$ cat src/rtl/regfile_ctrl_pkg.sv
// regfile_ctrl_pkg: shared state/requester encodings and default widths for the register-file write controller
package regfile_ctrl_pkg;

    typedef enum logic {
        ST_CLEAR = 1'b0,
        ST_RUN   = 1'b1
    } state_t;

    localparam logic REQ_ALU = 1'b0;
    localparam logic REQ_MEM = 1'b1;

    localparam int DEF_XLEN  = 32;
    localparam int DEF_NREGS = 32;
    localparam int DEF_AW    = $clog2(DEF_NREGS);

endpackage

$ cat src/rtl/regfile_wr_ctrl_rr_arb2.sv
// rr_arb2: two-input round-robin arbiter; on contention the requester that did not win last time is granted
module rr_arb2
    import regfile_ctrl_pkg::*;
(
    input  logic [1:0] req,
    input  logic       ack,
    input  logic       last,
    output logic [1:0] gnt,
    output logic       next_last
);

    always_comb begin
        gnt[REQ_ALU] = req[REQ_ALU] && (!req[REQ_MEM] || last == REQ_MEM);
        gnt[REQ_MEM] = req[REQ_MEM] && (!req[REQ_ALU] || last == REQ_ALU);
        next_last    = (ack && |gnt) ? (gnt[REQ_MEM] ? REQ_MEM : REQ_ALU) : last;
    end

endmodule

$ cat src/rtl/regfile_wr_ctrl.sv
// regfile_wr_ctrl: clears every register after reset, then shares the single write port between ALU and load writeback
module regfile_wr_ctrl
    import regfile_ctrl_pkg::*;
#(
    parameter int XLEN           = DEF_XLEN,
    parameter int NREGS          = DEF_NREGS,
    parameter int AW             = DEF_AW,
    parameter bit CLEAR_ON_RESET = 1'b1
) (
    input  logic            clk,
    input  logic            rst,
    input  logic            alu_valid,
    input  logic [AW-1:0]   alu_rd,
    input  logic [XLEN-1:0] alu_data,
    output logic            alu_ready,
    input  logic            mem_valid,
    input  logic [AW-1:0]   mem_rd,
    input  logic [XLEN-1:0] mem_data,
    output logic            mem_ready,
    output logic            rf_we,
    output logic [AW-1:0]   rf_a3,
    output logic [XLEN-1:0] rf_wd,
    output logic            busy
);

    localparam state_t RST_STATE = state_t'(CLEAR_ON_RESET ? ST_CLEAR : ST_RUN);

    state_t          state, state_nxt;
    logic [AW-1:0]   cnt;
    logic            last, next_last;
    logic [1:0]      gnt;
    logic            run, accept;
    logic [AW-1:0]   sel_rd;
    logic [XLEN-1:0] sel_data;

    rr_arb2 u_arb (
        .req      ({mem_valid, alu_valid}),
        .ack      (run),
        .last     (last),
        .gnt      (gnt),
        .next_last(next_last)
    );

    always_comb begin
        run       = state == ST_RUN;
        busy      = !run;
        alu_ready = run && gnt[REQ_ALU];
        mem_ready = run && gnt[REQ_MEM];
        accept    = run && |gnt;
        sel_rd    = gnt[REQ_MEM] ? mem_rd : alu_rd;
        sel_data  = gnt[REQ_MEM] ? mem_data : alu_data;
        state_nxt = (!run && cnt == AW'(NREGS - 1)) ? ST_RUN : state;
    end

    always_ff @(posedge clk or posedge rst) begin
        if (rst) begin
            state <= RST_STATE;
            cnt   <= '0;
            last  <= REQ_MEM;
            rf_we <= 1'b0;
            rf_a3 <= '0;
            rf_wd <= '0;
        end else begin
            state <= state_nxt;
            last  <= next_last;
            if (!run) begin
                rf_we <= 1'b1;
                rf_a3 <= cnt;
                rf_wd <= '0;
                cnt   <= cnt + AW'(1);
            end else begin
                // x0 writes are consumed but never reach the register file
                rf_we <= accept && sel_rd != '0;
                if (accept) begin
                    rf_a3 <= sel_rd;
                    rf_wd <= sel_data;
                end
            end
        end
    end

endmodule

$ cat config.mk
export PLATFORM = asap7
export DESIGN_NAME = regfile_wr_ctrl
export DESIGN_NICKNAME = d
export VERILOG_FILES = /design/src/rtl/regfile_ctrl_pkg.sv /design/src/rtl/regfile_wr_ctrl_rr_arb2.sv /design/src/rtl/regfile_wr_ctrl.sv
export SDC_FILE = /design/constraint.sdc
export NUM_CORES = 1
export LEC_CHECK = 0
export ABC_AREA = 1
export BUFFER_PORTS_ARGS = -buffer_cell BUFx4_ASAP7_75t_R
export CELL_PAD_IN_SITES_DETAIL_PLACEMENT = 1
export CELL_PAD_IN_SITES_GLOBAL_PLACEMENT = 2
export CORE_MARGIN = 3
export CORE_UTILIZATION = 32
export CORNER = TC
export CTS_CLUSTER_SIZE = 24
export DETAILED_ROUTE_END_ITERATION = 8
export GPL_TIMING_DRIVEN = 0
export PLACE_DENSITY = 0.95
export SLEW_MARGIN = 40
export SYNTH_ARGS = -nofsm -noshare
export SYNTH_HDL_FRONTEND = slang
export SYNTH_SLANG_ARGS = --single-unit
$ cat constraint.sdc
# times in ps, capacitances in fF
create_clock -name clk -period 320 [get_ports clk]
set_clock_uncertainty 15 [all_clocks]
set_input_delay 16 -clock clk [delete_from_list [all_inputs] [get_ports clk]]
set_output_delay 16 -clock clk [all_outputs]
set_load 0.5 [all_outputs]
==> summary.txt <==
CTS
  – Clock sink total: 45
  – CTS tree: built
  – Total of cells resized after clock tree synthesis: 0
  – Clock slew seen by the registers of the worst setup and hold paths: 26 ps
  – Total CTS buffers: 5
  – Clock root buffer master: BUFx4
  – Maximum level of the CTS H-tree: 2
  – Max Buffers Root-to-Sink: 2
  – Post CTS Setup Buffer Count: 0
  – Clock latency reported for the late side of the worst-skew pair: 57 ps

Synth
  – Primary FF master, synth: DFFASRHQNx1
  – Avg Inst Size Synth: 0.126 um^2
  – Most area-consuming cells after synthesis: DFFASRHQNx1 (47%), NAND2x1 (11%), INVx1 (11%)
  – Post-Synthesis Cell Area: 36.7 um^2
  – Cell variety after synth: 21
  – Proportion of synthesized flip-flops having asynchronous set or reset: 100%
  – Proportion of synthesized chip area in sequential cells: 46.5%
  – Yosys warning count: 1
  – Most common library cells after synthesis: INVx1 (89), NAND2x1 (48), DFFASRHQNx1 (45), AO32x1 (32), OR2x2 (32)
  – Post-synth top area share: 46.5%
  – Synthesized flop and latch total: 45
  – Most frequent cell after synthesis: INVx1
  – Post-synthesis cell type with the largest combined area: DFFASRHQNx1
  – Number of instances in the synthesized netlist: 292

Setup path
  – Endpoint required time on the critical path: 289 ps
  – Crit path capture type: output port
  – Slowest cell on the critical path: DFFASRHQNx1
  – Bufs and invs on worst path: 2
  – Crit start category: flop
  – Slowest cell delay on critical path: 68 ps
  – Family of cells with the greatest summed delay on the critical path: buffers and inverters
  – Arrival time at the worst endpoint: 258 ps
  – Start-to-end type of the worst setup path: flop to output port
  – Largest fanout on the critical path: 10
  – Worst-case register-to-register setup slack: 52 ps
  – Chain of cells forming the critical path: OAI21x1 -> BUFx3 -> NOR2x1 -> BUFx4

Timing
  – Hold Violations, Final: 0
  – Max Clock Freq: 3.46 GHz
  – Portion of the clock cycle consumed by the worst path in the final layout: 90.4%
  – Final setup TNS: 0 ps
  – RSZ-0062 raised after global routing: false
  – Setup violators final: 0
  – Time the final worst path needs with I/O delays and setup: 289 ps
  – Final-report max-slew violation count: 0
  – Transition time at the pin with the least slew margin: 71.1 ps
  – Setup slack after layout: 30.8 ps
  – Worst slew slack as a fraction of its limit: 77.8%

Floorplan
  – Die area: 279 um^2
  – Boundary pin count: 119
  – Y dimension of the die: 16.7 um
  – Horizontal die dimension: 16.7 um
  – Placeable core region: 109 um^2
  – Number of rows created at floorplan: 38
  – Initial Utilization: 33.6%

Power and ir drop
  – Peak VDD IR: 2710 uV
  – LEAKAGE: 44.5 nW
  – Overall power consumption: 0.000415 W
  – Power per cell area: 6940 mW/mm^2

Placed design
  – Total instance count after detailed placement: 532
  – Final Wtd Congestion: 0.517
  – Worst slack after detailed placement: 69.4 ps
  – # port buffers: 118
  – Total half-perimeter wirelength after legalization and detailed placement: 1030 um

Global routing
  – Global-route congestion overflow total: 0
  – Pin count of the biggest net entering global routing: 19
  – GRT Overall Usage: 5.61%
  – Wire length of the first global-routing pass: 1980 um
  – Number of global-route vias before repair: 3575

Drt
  – Drt total wl: 1310 um
  – Avg Vias per Cell: 5.55
  – Total DRC errors in the routed layout: 0
  – Antenna-violating nets left: 0
  – Mean routed wirelength per cell: 2.11 um
  – Pre-Repair DR Iteration Count: 3
  – Drt first-iter violations: 36
  – Detailed-route via count: 3431

Final layout
  – Diodes inserted: 0
  – Sequential Area: 17.1 um^2
  – Final std cells w/o fill: 618
  – Fill count: 876
  – Util after Layout: 54.8%
  – Multi-input gate area in the final layout: 14.2 um^2
  – Proportion of layout cells with a drive suffix above 1: 48.2%
  – Number of nets in the finished design: 619
  – Area growth from synthesis to layout: 63.2%

Min path
  – HP Class: input port to asynchronous set/reset pin

Job
  – Maxcap violations: 0

Outcome
  – Result of the run: completed
## path summary, 6_finish.rpt
check / startpoint / to / cells after the start
setup reg to reg: run$_DFFE_PP0P_ / rf_wd[30]$_DFFE_PP0P_ / 6
hold reg to reg: cnt[1]$_DFFE_PP0N_ / cnt[1]$_DFFE_PP0N_ / 1
min in group clk: alu_rd[0] / rf_a3[0]$_DFFE_PP0P_ / 5
hold / removal: rst / rf_wd[5]$_DFFE_PP0P_ / 5
setup / recovery: last$_DFFE_PP1P_ / mem_ready / 4
max in group asynchronous: rst / last$_DFFE_PP1P_ / 5
## sequential cells by signal, summed over array words and instances (netlist names)
| name | flops |
|---|---|
| run | 1 |
| rf_wd | 32 |
| rf_we | 1 |
| cnt | 5 |
| rf_a3 | 5 |
| last | 1 |
## worst reg2reg max path: cells and delay by family, from the launching register on
kind | cells | stage delay, ps
AOI/OAI and AO/OA | 1 | 29
buffers and inverters | 4 | 113
DFF | 1 | 69
and+or+nand+nor | 1 | 25
## layout by cell type, fill, tap and decap left out, types with 2 or more instances in the layout
cell type	synthesis	routed
AO21x1	3	3
AO32x1	32	32
AOI21x1	5	5
AOI22x1	3	3
BUFx2	9	88
BUFx3	2	2
BUFx4	0	123
BUFx6f	4	4
DFFASRHQNx1	45	45
INVx1	89	88
NAND2x1	48	48
NOR2x1	5	5
OAI21x1	5	5
OR2x2	32	32
TIEHIx1	1	45
XOR2x2	3	3
## through the flow
stage	area, um^2	hold slack (ps)
2_1_floorplan	38.6	13.1
3_3_place_gp	52.8	39.2
3_5_place_dp	53.3	23.8
4_1_cts	59.8	3.64
5_1_grt	59.8	1.68
6_report	59.8	4.05
## metal layers
layer,global-route usage (%),vias up,wire length (um)
M6,0,0,0
M7,0,-,0
M1,-,1345,-
M5,3.71,2,146
M4,4.54,77,201
M2,9.32,1811,399
M3,10.3,196,558
## kinds of logic after synthesis
logic type | after synthesis | synth area share [%]
AO/OA/AOI/OAI | 51 | 16.3
XOR/XNOR | 4 | 1.75
buffers and inverters | 104 | 14.5
flip-flops | 45 | 46.5
other | 1 | 0.119
AND/OR/NAND/NOR | 87 | 20.8
## power breakdown
group          total [W]  switching (W)  internal, W
clock          0.0000979      0.0000548    0.0000432
combinational   0.000160      0.0000634    0.0000966
sequential      0.000157     0.00000522     0.000152
total           0.000415       0.000123     0.000292
## final cells by class
type	count	share of cell area, %
buffer	15	2.36
tap	76	3.71
clock inverter	1	0.122
sequential	45	28.5
multi-input combinational	142	23.8
clock buffer	7	1.27
timing repair buffer	198	30.4
inverter	89	6.53
tie	45	3.29
## timing repair
action	CTS	global route
hold buffers	78	0
endpoints found under the hold margin	53	0
setup endpoints to repair	0	0
Power figures use the tool's default switching activity.
